==> src/rtl/decode_stage.sv <==
// decode_stage: instruction queue followed by a registered MIPS-style decoder.
// Fetch pushes 32-bit instructions into a DEPTH-entry circular FIFO. The head
// is decoded combinationally and captured in an output register that uses a
// valid/ready handshake.
// Optional feature macro: DECODE_ILLEGAL_EN adds an 'illegal' output. When it
// is set, unrecognised encodings are turned into harmless no-ops.
module decode_stage #(
    parameter int DEPTH = 4,
    parameter int CNT_W = 3
) (
    input  logic             clk,
    input  logic             rst,
    input  logic [31:0]      in_instr,
    input  logic             in_valid,
    output logic             in_ready,
    input  logic             flush,
    output logic             out_valid,
    input  logic             out_ready,
    output logic             data_mem_wren,
    output logic             reg_file_wren,
    output logic             reg_file_dmux_sel,
    output logic             reg_file_rmux_sel,
    output logic             alu_mux_sel,
    output logic [3:0]       alu_op,
    output logic [2:0]       pc_control,
    output logic [4:0]       rs,
    output logic [4:0]       rt,
    output logic [4:0]       rd,
    output logic [4:0]       shamt,
    output logic [31:0]      imm_ext,
    output logic [25:0]      jaddr,
`ifdef DECODE_ILLEGAL_EN
    output logic             illegal,
`endif
    output logic [CNT_W-1:0] count
);

    localparam int PTR_W = $clog2(DEPTH);

    logic [31:0]      mem [DEPTH];
    logic [PTR_W-1:0] wr_ptr;
    logic [PTR_W-1:0] rd_ptr;
    logic             push;
    logic             load;

    logic [31:0] head;
    logic [5:0]  op;
    logic [5:0]  funct;

    logic        d_dmem;
    logic        d_wren;
    logic        d_dmux;
    logic        d_rmux;
    logic        d_amux;
    logic [3:0]  d_alu;
    logic [2:0]  d_pc;
    logic [4:0]  d_rs;
    logic [4:0]  d_rt;
    logic [4:0]  d_rd;
    logic [4:0]  d_shamt;
    logic [31:0] d_imm;
    logic [25:0] d_jaddr;

    // in_ready depends only on registered occupancy, so it is glitch-free
    // and never forms a loop with in_valid.
    assign in_ready = (count != CNT_W'(DEPTH));
    assign push     = in_valid && in_ready;
    assign load     = (count != '0) && (!out_valid || out_ready);

    assign head  = mem[rd_ptr];
    assign op    = head[31:26];
    assign funct = head[5:0];

`ifdef DECODE_ILLEGAL_EN
    logic d_known;

    // Flags whether the head holds an opcode/funct combination we support.
    always_comb begin
        d_known = 1'b0;
        case (op)
            6'h00: begin
                case (funct)
                    6'h00, 6'h02, 6'h03, 6'h08, 6'h09,
                    6'h20, 6'h21, 6'h22, 6'h23, 6'h24,
                    6'h25, 6'h26, 6'h27, 6'h2A: d_known = 1'b1;
                    default:                    d_known = 1'b0;
                endcase
            end
            6'h02, 6'h03, 6'h04, 6'h05, 6'h08, 6'h09, 6'h0A, 6'h0C, 6'h0D,
            6'h20, 6'h21, 6'h22, 6'h23, 6'h24, 6'h25, 6'h26,
            6'h2A, 6'h2B: d_known = 1'b1;
            default:      d_known = 1'b0;
        endcase
    end
`endif

    // Decodes the queue head into unit controls and register/immediate fields.
    always_comb begin
        d_rs    = head[25:21];
        d_rt    = head[20:16];
        d_rd    = 5'd0;
        d_shamt = head[10:6];
        d_imm   = {{16{head[15]}}, head[15:0]};
        d_jaddr = 26'd0;
        d_alu   = 4'b1111;
        d_pc    = 3'b000;
        d_dmem  = 1'b0;
        d_wren  = 1'b1;
        d_dmux  = 1'b1;
        d_rmux  = 1'b0;
        d_amux  = 1'b0;
        case (op)
            6'h00: begin
                d_rd   = head[15:11];
                d_imm  = 32'd0;
                d_rmux = 1'b1;
                d_amux = 1'b1;
                case (funct)
                    6'h00: d_alu = 4'b1000;
                    6'h02: d_alu = 4'b1001;
                    6'h03: d_alu = 4'b1010;
                    6'h08, 6'h09: begin
                        d_pc   = 3'b010;
                        d_wren = 1'b0;
                    end
                    6'h20: d_alu = 4'b1011;
                    6'h21: d_alu = 4'b0010;
                    6'h22: d_alu = 4'b1110;
                    6'h23: d_alu = 4'b0110;
                    6'h24: d_alu = 4'b0000;
                    6'h25: d_alu = 4'b0001;
                    6'h26: d_alu = 4'b0011;
                    6'h27: d_alu = 4'b0100;
                    6'h2A: d_alu = 4'b0111;
                    default: d_alu = 4'b1111;
                endcase
            end
            6'h02, 6'h03: begin
                d_rs    = 5'd0;
                d_rt    = 5'd0;
                d_shamt = 5'd0;
                d_imm   = 32'd0;
                d_jaddr = head[25:0];
                d_pc    = 3'b001;
                d_wren  = 1'b0;
                d_amux  = 1'b1;
            end
            6'h04: begin
                d_alu  = 4'b1110;
                d_pc   = 3'b011;
                d_wren = 1'b0;
            end
            6'h05: begin
                d_alu  = 4'b1110;
                d_pc   = 3'b100;
                d_wren = 1'b0;
            end
            6'h08: d_alu = 4'b1011;
            6'h09: d_alu = 4'b0010;
            6'h0A: d_alu = 4'b0111;
            6'h0C: begin
                d_alu = 4'b0000;
                d_imm = {16'd0, head[15:0]};
            end
            6'h0D: begin
                d_alu = 4'b0001;
                d_imm = {16'd0, head[15:0]};
            end
            6'h20, 6'h21, 6'h22, 6'h23, 6'h24, 6'h25, 6'h26: begin
                d_alu  = 4'b1011;
                d_dmux = 1'b0;
            end
            6'h2A, 6'h2B: begin
                d_alu  = 4'b1011;
                d_dmem = 1'b1;
                d_wren = 1'b0;
            end
            default: d_alu = 4'b1111;
        endcase
`ifdef DECODE_ILLEGAL_EN
        if (!d_known) begin
            d_wren = 1'b0;
            d_dmem = 1'b0;
            d_pc   = 3'b000;
            d_alu  = 4'b1111;
        end
`endif
    end

    // Queue storage; no reset needed because count/pointers gate every read.
    always_ff @(posedge clk) begin
        if (!rst && !flush && push) begin
            mem[wr_ptr] <= in_instr;
        end
    end

    // Pointers, occupancy and the decoded output register.
    always_ff @(posedge clk) begin
        if (rst) begin
            wr_ptr            <= '0;
            rd_ptr            <= '0;
            count             <= '0;
            out_valid         <= 1'b0;
            data_mem_wren     <= 1'b0;
            reg_file_wren     <= 1'b0;
            reg_file_dmux_sel <= 1'b0;
            reg_file_rmux_sel <= 1'b0;
            alu_mux_sel       <= 1'b0;
            alu_op            <= '0;
            pc_control        <= '0;
            rs                <= '0;
            rt                <= '0;
            rd                <= '0;
            shamt             <= '0;
            imm_ext           <= '0;
            jaddr             <= '0;
`ifdef DECODE_ILLEGAL_EN
            illegal           <= 1'b0;
`endif
        end else if (flush) begin
            wr_ptr    <= '0;
            rd_ptr    <= '0;
            count     <= '0;
            out_valid <= 1'b0;
        end else begin
            if (push) begin
                wr_ptr <= wr_ptr + PTR_W'(1);
            end
            if (load) begin
                rd_ptr            <= rd_ptr + PTR_W'(1);
                out_valid         <= 1'b1;
                data_mem_wren     <= d_dmem;
                reg_file_wren     <= d_wren;
                reg_file_dmux_sel <= d_dmux;
                reg_file_rmux_sel <= d_rmux;
                alu_mux_sel       <= d_amux;
                alu_op            <= d_alu;
                pc_control        <= d_pc;
                rs                <= d_rs;
                rt                <= d_rt;
                rd                <= d_rd;
                shamt             <= d_shamt;
                imm_ext           <= d_imm;
                jaddr             <= d_jaddr;
`ifdef DECODE_ILLEGAL_EN
                illegal           <= !d_known;
`endif
            end else if (out_valid && out_ready) begin
                out_valid <= 1'b0;
            end
            case ({push, load})
                2'b10:   count <= count + CNT_W'(1);
                2'b01:   count <= count - CNT_W'(1);
                default: count <= count;
            endcase
        end
    end

endmodule

==> config.mk <==
export PLATFORM = ihp-sg13g2
export DESIGN_NAME = decode_stage
export DESIGN_NICKNAME = d
export VERILOG_FILES = /design/src/rtl/decode_stage.sv
export SDC_FILE = /design/constraint.sdc
export NUM_CORES = 1
export LEC_CHECK = 0
export BUFFER_PORTS_ARGS = -buffer_cell sg13g2_buf_2
export CAP_MARGIN = 30
export CORE_UTILIZATION = 40
export CTS_BUF_LIST = sg13g2_buf_2 sg13g2_buf_4 sg13g2_buf_8
export DETAILED_ROUTE_END_ITERATION = 10
export GPL_TIMING_DRIVEN = 0
export SYNTH_ARGS = -nofsm -noshare
export SYNTH_HDL_FRONTEND = slang
export SYNTH_SLANG_ARGS = --single-unit
==> constraint.sdc <==
create_clock -name clk -period 2.5 [get_ports clk]
set_input_delay 0.125 -clock clk [delete_from_list [all_inputs] [get_ports clk]]
set_output_delay 0.125 -clock clk [all_outputs]
set_load 0.01 [all_outputs]
==> impl_metrics.yaml, run 1 <==
status:
  status: "complete, no violations"
timing:
  finalSetupViolations: 0
  maxSlewViolCount: 0
  finClkSkew_ps: 10.4
  rsz0062_at_grt: "no"
  drv_fanout: 0
  finalSetupTns_ps: 0
  max-slew-margin-rel: 0.824
  finalWorstPathRequiredPeriod_ps: 2140
  period_share: 0.855
  hold_violations: 0
  fmax_mhz: 468
  tightest_slew_ps: 442
  holdWs_ps: 48.0
clock_tree:
  cts_max_path_buffers: 3
  cts_hold_buf: 0
  cts_buffers: 32
  post-cts-setup-buffers: 0
  cts-resized-gates: 0
  clk_latency_ps: 270
  cts_sinks: 213
  cts_tree: "built"
  path_clk_slew_ps: 30
  root_buffer: "buf_8"
  h-tree-depth: 2
placement:
  hpwlAfterDp_mm: 28.1
  gp_congestion: 0.531
  port_buffers: 130
  placedCellCount: 1153
floorplan:
  n_tap_cell: 0
  core_area_um2: 43700
  rows: 55
  die_y_um: 246
  start_util: 0.406
  ios: 132
  die_w_um: 246
  dieArea_um2: 60400
worst_setup_path:
  end_kind: "flop"
  slowest_stage: "mux4_1"
  r2r_cells: 12
  critPathMaxStageDelay_ps: 370
  cp_common_cell: "buf_1"
  critical_path_peak_fanout: 8
  arrival_ps: 2280
  path_class: "reg2reg"
  r2r-end: "imm_ext[11]$_SDFFE_PP0P_"
  critical_path.top_delay_family: "buffers and inverters"
  ff2ff_setup_slack_ps: 360
  cp-start-kind: "flop"
  path_buf_inv: 7
  cp.required_ps: 2640
  crit_chain: "buf_16 -> buf_8 -> buf_1 -> mux4_1 -> nand2b_1 -> nand3_1 -> buf_4 -> buf_1 -> buf_4 -> buf_1 -> a22oi_1 -> nor2_1"
drt:
  vias: 6547
  post_drt_wl_per_cell_um: 29.7
  vias_per_cell: 5.52
  totalWireLength_mm: 35.3
  firstDrtPassIters: 4
  drc: 0
  drt_iter0_markers: 287
  ant_nets: 0
logic_synthesis:
  synth_area_um2: 17800
  ys_seq_area_frac: 0.588
  avgSynthCellArea_um2: 23.4
  yosys_warnings: 1
  synth-seq-cells: 213
  ys_types: 35
  synthCells: 759
min_path:
  hp-class: "in2reg"
  hp-start: "in_instr[5]"
  hold_depth: 3
  hold_path_end: "mem[1][5]$_DFFE_PP_"
cells_and_area:
  layout-area-overhead-vs-synth_pct: 21.9
  final_nets: 1224
  final_cell_mix: "213 x dfrbpq_1, 213 x tiehi, 156 x buf_2"
  stdcell_count: 1187
  drive_above_1_share: 0.194
  antenna_cells: 0
global_routing:
  globalRouteTotalUtil: 0.0764
  grt_pass1_wl_mm: 52.8
  first_global_vias: 7167
  antenna_found_initial: 0
  grt_max_degree: 9
  overflow: 0
power:
  power_density_nw_per_um2: 359
  ir_drop_v: 0.00790
  p_leak_nw: 1510
  power_w: 0.00778
job:
  drv_cap: 0
cells in the mapped netlist, drive strengths merged:
cell,n,share of area
mux2,126,0.13
or2,3,0.0015
or3,1,0.00072
and2,25,0.013
mux4,33,0.071
nor2,74,0.031
buf,82,0.056
a21oi,23,0.012
nand2b,12,0.0064
o21ai,13,0.0066
nand4,2,0.0012
nand3,22,0.011
xnor2,8,0.0065
nand2,25,0.010
nor2b,1,0.00051
nor4,8,0.0055
a221oi,6,0.0049
inv,15,0.0046
tiehi,1,0.00041
nor3,6,0.0035
or4,1,0.00082
a22oi,56,0.034
xor2,2,0.0016
nand3b,1,0.00072
dfrbpq,213,0.59
cells by family (layout without fill, tap and decap cells):
kind of cell           Yosys count  in the layout  synth area share
AO/OA/AOI/OAI                   98             98            0.0575
XOR/XNOR                        10             10           0.00817
buffers and inverters           97            313            0.0603
flip-flops                     213            213             0.588
multiplexers                   159            159             0.200
other                            1            213          0.000409
AND/OR/NAND/NOR                181            181            0.0865
per-stage QoR:
stage	setup slack [ps]	instance area, um2	util
after floorplan	1170	19300	-
after global placement	984	20500	0.469
after detailed placement	362	20900	0.477
after CTS	346	21700	0.496
after global routing	226	21700	0.496
final	363	21700	0.496
state kept, by name (all words and copies together), names as in the netlist, named ones only:
signal,cells
alu_mux_sel,1
alu_op,4
count,3
data_mem_wren,1
imm_ext,17
jaddr,26
mem,128
out_valid,1
pc_control,3
rd,5
rd_ptr,2
reg_file_dmux_sel,1
reg_file_rmux_sel,1
reg_file_wren,1
rs,5
rt,5
shamt,5
wr_ptr,2
layer usage:
layer / global-route usage / vias up / wire length, um
Metal1: - / 3547 / -
Metal2: 0.185 / 2938 / 18400
Metal3: 0.126 / 62 / 16200
Metal4: 0 / 0 / 661
Metal5: 0 / - / 0
worst max-delay path by stage:
stage / start / endpoint / slack (ps) / cells after the start
after global routing: flop / imm_ext[11]$_SDFFE_PP0P_ / 230 / 12
after detailed placement: flop / imm_ext[7]$_SDFFE_PP0P_ / 360 / 12
after global placement: flop / jaddr[16]$_SDFFE_PP0P_ / 980 / 11
after floorplan: flop / jaddr[25]$_SDFFE_PP0P_ / 1170 / 11
after CTS: flop / imm_ext[7]$_SDFFE_PP0P_ / 350 / 12
final: flop / imm_ext[11]$_SDFFE_PP0P_ / 360 / 12
cell type report:
class	instances	area [um2]
repair buffers	182	1560
fillers	2429	22100
inverters	15	81.6
flip-flops and latches	213	10400
multi-input cells	448	6250
plain buffers	82	989
clock buffers	34	802
tie cells	213	1550
where the power goes:
| group | switching, W | internal, W |
|---|---|---|
| logic | 0.000410 | 0.000440 |
| clock network | 0.000824 | 0.00100 |
| registers | 0.000102 | 0.00500 |
worst register-to-register path: stages (launching register included):
cell      delay (ps)
dfrbpq_1         220
buf_16           110
buf_8             80
buf_1            300
mux4_1           370
nand2b_1          90
nand3_1           70
buf_4            100
buf_1            170
buf_4            150
buf_1            180
a22oi_1          100
nor2_1            80
Note: power is estimated with default switching activity, not from simulation.
==> run 2, diff against run 1 <==
Settings changed: GPL_TIMING_DRIVEN 0 to unset.
==> impl_metrics.yaml, run 2 (synthesis results as in run 1) <==
status:
  status: "complete, no violations"
floorplan:
  n_tap_cell: 0
  core_area_um2: 43700
  rows: 55
  dieArea_um2: 60400
  start_util: 0.406
  ios: 132
  die_w_um: 246
  die_y_um: 246
timing:
  finalSetupTns_ps: 0
  finalWorstPathRequiredPeriod_ps: 1910
  period_share: 0.763
  max-slew-margin-rel: 0.730
  finClkSkew_ps: 10.9
  finalSetupViolations: 0
  rsz0062_at_grt: "no"
  maxSlewViolCount: 0
  drv_fanout: 0
  fmax_mhz: 524
  hold_violations: 0
  tightest_slew_ps: 676
clock_tree:
  root_buffer: "buf_8"
  cts-resized-gates: 0
  cts_buffers: 32
  cts_sinks: 213
  clk_latency_ps: 270
  h-tree-depth: 2
  post-cts-setup-buffers: 0
  cts_max_path_buffers: 3
  cts_tree: "built"
  cts_hold_buf: 0
  path_clk_slew_ps: 30
cells_and_area:
  antenna_cells: 0
  largest_register_ffs: 128
  reg_top3: "mem x128, jaddr x26, imm_ext x17"
  stdcell_count: 1135
  drive_above_1_share: 0.157
  top_register: "mem"
  post-route-util: 0.478
  final_cell_mix: "213 x dfrbpq_1, 213 x tiehi, 133 x buf_2"
  final_nets: 1171
  layout-area-overhead-vs-synth_pct: 17.6
drt:
  wl_metal3_mm: 15.8
  firstDrtPassIters: 4
  vias: 6341
  totalWireLength_mm: 32.9
  post_drt_wl_per_cell_um: 29.0
  drt-metal2-wl_mm: 16.9
  drc: 0
  drt_iter0_markers: 273
  vias_per_cell: 5.59
  wl_metal4_um: 258
  ant_nets: 0
power:
  ir_drop_v: 0.00828
  power_w: 0.00767
  switchingPower_w: 0.00132
  clock_power_share: 0.235
  swShare: 0.172
  power_density_nw_per_um2: 367
  seq_power_share: 0.667
  intPower_w: 0.00635
  p_leak_nw: 1530
  power_frac_comb: 0.098
job:
  drv_cap: 0
worst_setup_path:
  cp.required_ps: 2650
  cp-start-kind: "flop"
  path_class: "reg2reg"
  arrival_ps: 2050
  end_kind: "flop"
  critical_path_peak_fanout: 8
global_routing:
  first_global_vias: 6917
  globalRouteTotalUtil: 0.0716
  overflow: 0
  grt_pass1_wl_mm: 50.6
  grt_max_degree: 9
  antenna_found_initial: 0
placement:
  gp_congestion: 0.533
  hpwlAfterDp_mm: 25.9
  port_buffers: 131
  placedCellCount: 1100
min_path:
  hp-class: "in2reg"
  hp-start: "rst"
## run 2: cell count changes in the layout (fill, tap and decap cells not counted)
cell,previous run,this run
inv_2,0,1
buf_1,78,77
buf_4,23,1
buf_2,156,133
buf_8,38,33
inv_1,15,16
buf_16,3,0
## run 2: power groups by stage
stage               Combinational, W  Sequential (W)  Clock (W)
finish                      0.000750         0.00511    0.00181
global route                0.000830         0.00514    0.00195
CTS                         0.000754         0.00512    0.00183
detailed placement          0.000750         0.00516          0
global placement            0.000736         0.00516          0
floorplan                   0.000603         0.00512          0
## run 2: through the flow
stage / worst slack (ps) / instance area [um2] / hold WS, ps
2_1_floorplan: 1170 / 19300 / 221
4_1_cts: 551 / 20900 / 37.8
3_3_place_gp: 535 / 20100 / 283
3_5_place_dp: 571 / 20100 / 287
5_1_grt: 406 / 20900 / 34.0
6_report: 593 / 20900 / 48.4
## run 2: per-layer routing
layer | GRT usage | up-vias | part of all wire
Metal3 | 0.122 | 55 | 0.48
Metal1 | - | 3439 | -
Metal2 | 0.169 | 2847 | 0.51
Metal5 | 0 | - | 0
Metal4 | 0 | 0 | 0.0078
## run 2: final cells by class
cell class | instances | area (um2)
Fill cell | 2510 | 22800
Clock inverter | 2 | 12.7
Timing Repair Buffer | 211 | 1780
Tie cell | 213 | 1550
Sequential cell | 213 | 10400
Multi-Input combinational cell | 448 | 6250
Clock buffer | 33 | 778
Inverter | 15 | 81.6
## run 2: worst max-delay path: stages (launching register included)
cell and delay [ps]:
dfrbpq_1 390, buf_1 370, mux4_1 360, buf_1 140, nor2_1 140, nand3_1 110
nand3_1 70, a221oi_1 100, nor3_2 100
## run 2: final timing paths
| path | to | slack (ps) | cells past startpoint |
|---|---|---|---|
| worst max-delay path | alu_op[0]$_SDFFE_PP0P_ | 590 | 8 |
| worst min register to register | data_mem_wren$_SDFFE_PP0P_ | 300 | 2 |
| worst min-delay path | pc_control[1]$_SDFFE_PP0P_ | 50 | 2 |
| worst max register to register | alu_op[0]$_SDFFE_PP0P_ | 590 | 8 |
==> run 3, diff against run 2 <==
Clock period 2.5 ns to 1.8 ns, I/O delays scaled along.
==> impl_metrics.yaml, run 3 (synthesis results as in run 1) <==
drt:
  drt_iter0_markers: 249
  drc: 0
  totalWireLength_mm: 33.0
  vias_per_cell: 5.60
  post_drt_wl_per_cell_um: 28.7
  firstDrtPassIters: 4
  vias: 6421
  ant_nets: 0
clock_tree:
  cts_buffers: 32
  h-tree-depth: 2
  root_buffer: "buf_8"
  cts_tree: "built"
  clk_latency_ps: 270
  cts_sinks: 213
  path_clk_slew_ps: 30
  cts_max_path_buffers: 3
timing:
  finalSetupTns_ps: 0
  fmax_mhz: 603
  rsz0062_at_grt: "no"
  tightest_slew_ps: 424
  finalWorstPathRequiredPeriod_ps: 1660
  maxSlewViolCount: 0
  hold_violations: 0
  period_share: 0.921
  drv_fanout: 0
  max-slew-margin-rel: 0.831
  finalSetupViolations: 0
  finClkSkew_ps: 6.28
power:
  power_density_nw_per_um2: 508
  intPower_w: 0.00888
  clock_power_share: 0.238
  power_w: 0.0107
  swShare: 0.172
  seq_power_share: 0.661
  power_frac_comb: 0.101
  switchingPower_w: 0.00184
  ir_drop_v: 0.00502
  p_leak_nw: 1520
cells_and_area:
  layout-area-overhead-vs-synth_pct: 18.9
  largest_register_ffs: 128
  final_cell_mix: "213 x dfrbpq_1, 213 x tiehi, 143 x buf_2"
  drive_above_1_share: 0.172
  reg_top3: "mem x128, jaddr x26, imm_ext x17"
  antenna_cells: 0
  top_register: "mem"
  final_nets: 1184
worst_setup_path:
  cp.required_ps: 1930
  ff2ff_setup_slack_ps: 140
  path_class: "reg2reg"
  r2r_cells: 8
  slowest_stage: "mux4_1"
  critical_path_peak_fanout: 8
  cp-start-kind: "flop"
  r2r-end: "pc_control[0]$_SDFFE_PP0P_"
  arrival_ps: 1790
  critPathMaxStageDelay_ps: 370
  end_kind: "flop"
  crit_end: "pc_control[0]$_SDFFE_PP0P_"
  crit_chain: "buf_4 -> mux4_1 -> nor2_2 -> and2_2 -> and2_2 -> buf_1 -> nor2_1 -> a221oi_1"
  cp_common_cell: "and2_2"
job:
  drv_cap: 0
global_routing:
  grt_max_degree: 9
  antenna_found_initial: 0
  globalRouteTotalUtil: 0.0719
  overflow: 0
  grt_pass1_wl_mm: 50.7
  first_global_vias: 7066
placement:
  port_buffers: 131
  gp_congestion: 0.533
  hpwlAfterDp_mm: 25.7
min_path:
  hp-class: "in2reg"
floorplan:
  die_w_um: 246
  start_util: 0.406
  rows: 55
  ios: 132
  core_area_um2: 43700
  dieArea_um2: 60400
  n_tap_cell: 0
  die_y_um: 246
status:
  status: "complete, no violations"
[run 3: changes by cell type in the layout (fill, tap and decap cells not counted)]
| cell | delta |
|---|---|
| buf_4 | +6 |
| inv_1 | -1 |
| dlygate4sd3_1 | +2 |
| buf_1 | -8 |
| inv_2 | -1 |
| buf_2 | +10 |
| buf_8 | +4 |
[run 3: layout make-up]
type	instances	area, um2
fillers	2487	22600
flip-flops and latches	213	10400
multi-input cells	448	6250
repair buffers	224	2000
tie cells	213	1550
clock buffers	34	802
inverters	15	81.6
[run 3: metrics by stage]
step / std cells / utilization / area (um2) / hold WS, ps / worst slack, ps
after floorplan: 971 / - / 19300 / 186 / 467
after global placement: 1109 / 0.464 / 20300 / 286 / 178
after detailed placement: 1109 / 0.464 / 20300 / 287 / 93.5
after CTS: 1144 / 0.482 / 21100 / 3.22 / 70.4
after global routing: 1147 / 0.483 / 21100 / 2.87 / 6.45
final: 1147 / 0.483 / 21100 / 38.7 / 143
[run 3: worst min path at each step]
stage                     cells past startpoint                   from  slack (ps)                endpoint
after floorplan                               2            in_instr[5]         190     mem[0][5]$_DFFE_PP_
after global placement                        2  jaddr[4]$_SDFFE_PP0P_         290   jaddr[4]$_SDFFE_PP0P_
after detailed placement                      2  jaddr[2]$_SDFFE_PP0P_         290   jaddr[2]$_SDFFE_PP0P_
after CTS                                     3              out_ready           3  out_valid$_SDFFE_PP0P_
after global routing                          2            in_instr[4]           3     mem[1][4]$_DFFE_PP_
final                                         2            in_instr[4]          40     mem[1][4]$_DFFE_PP_
[run 3: power groups by stage]
stage,Clock (W),Combinational [W],Sequential [W]
final,0.00255,0.00108,0.00709
after CTS,0.00259,0.00108,0.00710
after detailed placement,0,0.00107,0.00716
after global placement,0,0.00105,0.00716
after floorplan,0,0.000837,0.00711
after global routing,0.00276,0.00119,0.00712
[run 3: repair_timing]
item                                    in CTS  in global routing
setup buffers                                0                  2
endpoints found under the setup margin       0                 14
hold buffers                                 1                  1
endpoints found under the hold margin        1                  1
resized for setup                            0                  0
[run 3: worst max-delay path, delay by kind of cell, from the launching register on]
kind                   cells  cell delay [ps]
buffers and inverters      2              340
flip-flops                 1              190
AND/OR/NAND/NOR            4              490
multiplexers               1              370
AO/OA/AOI/OAI              1              130
[run 3: per-layer routing]
layer / wire [um] / track usage
Metal2: 16800 / 0.164
Metal3: 16000 / 0.126
Metal4: 178 / 0
Metal5: 0 / 0
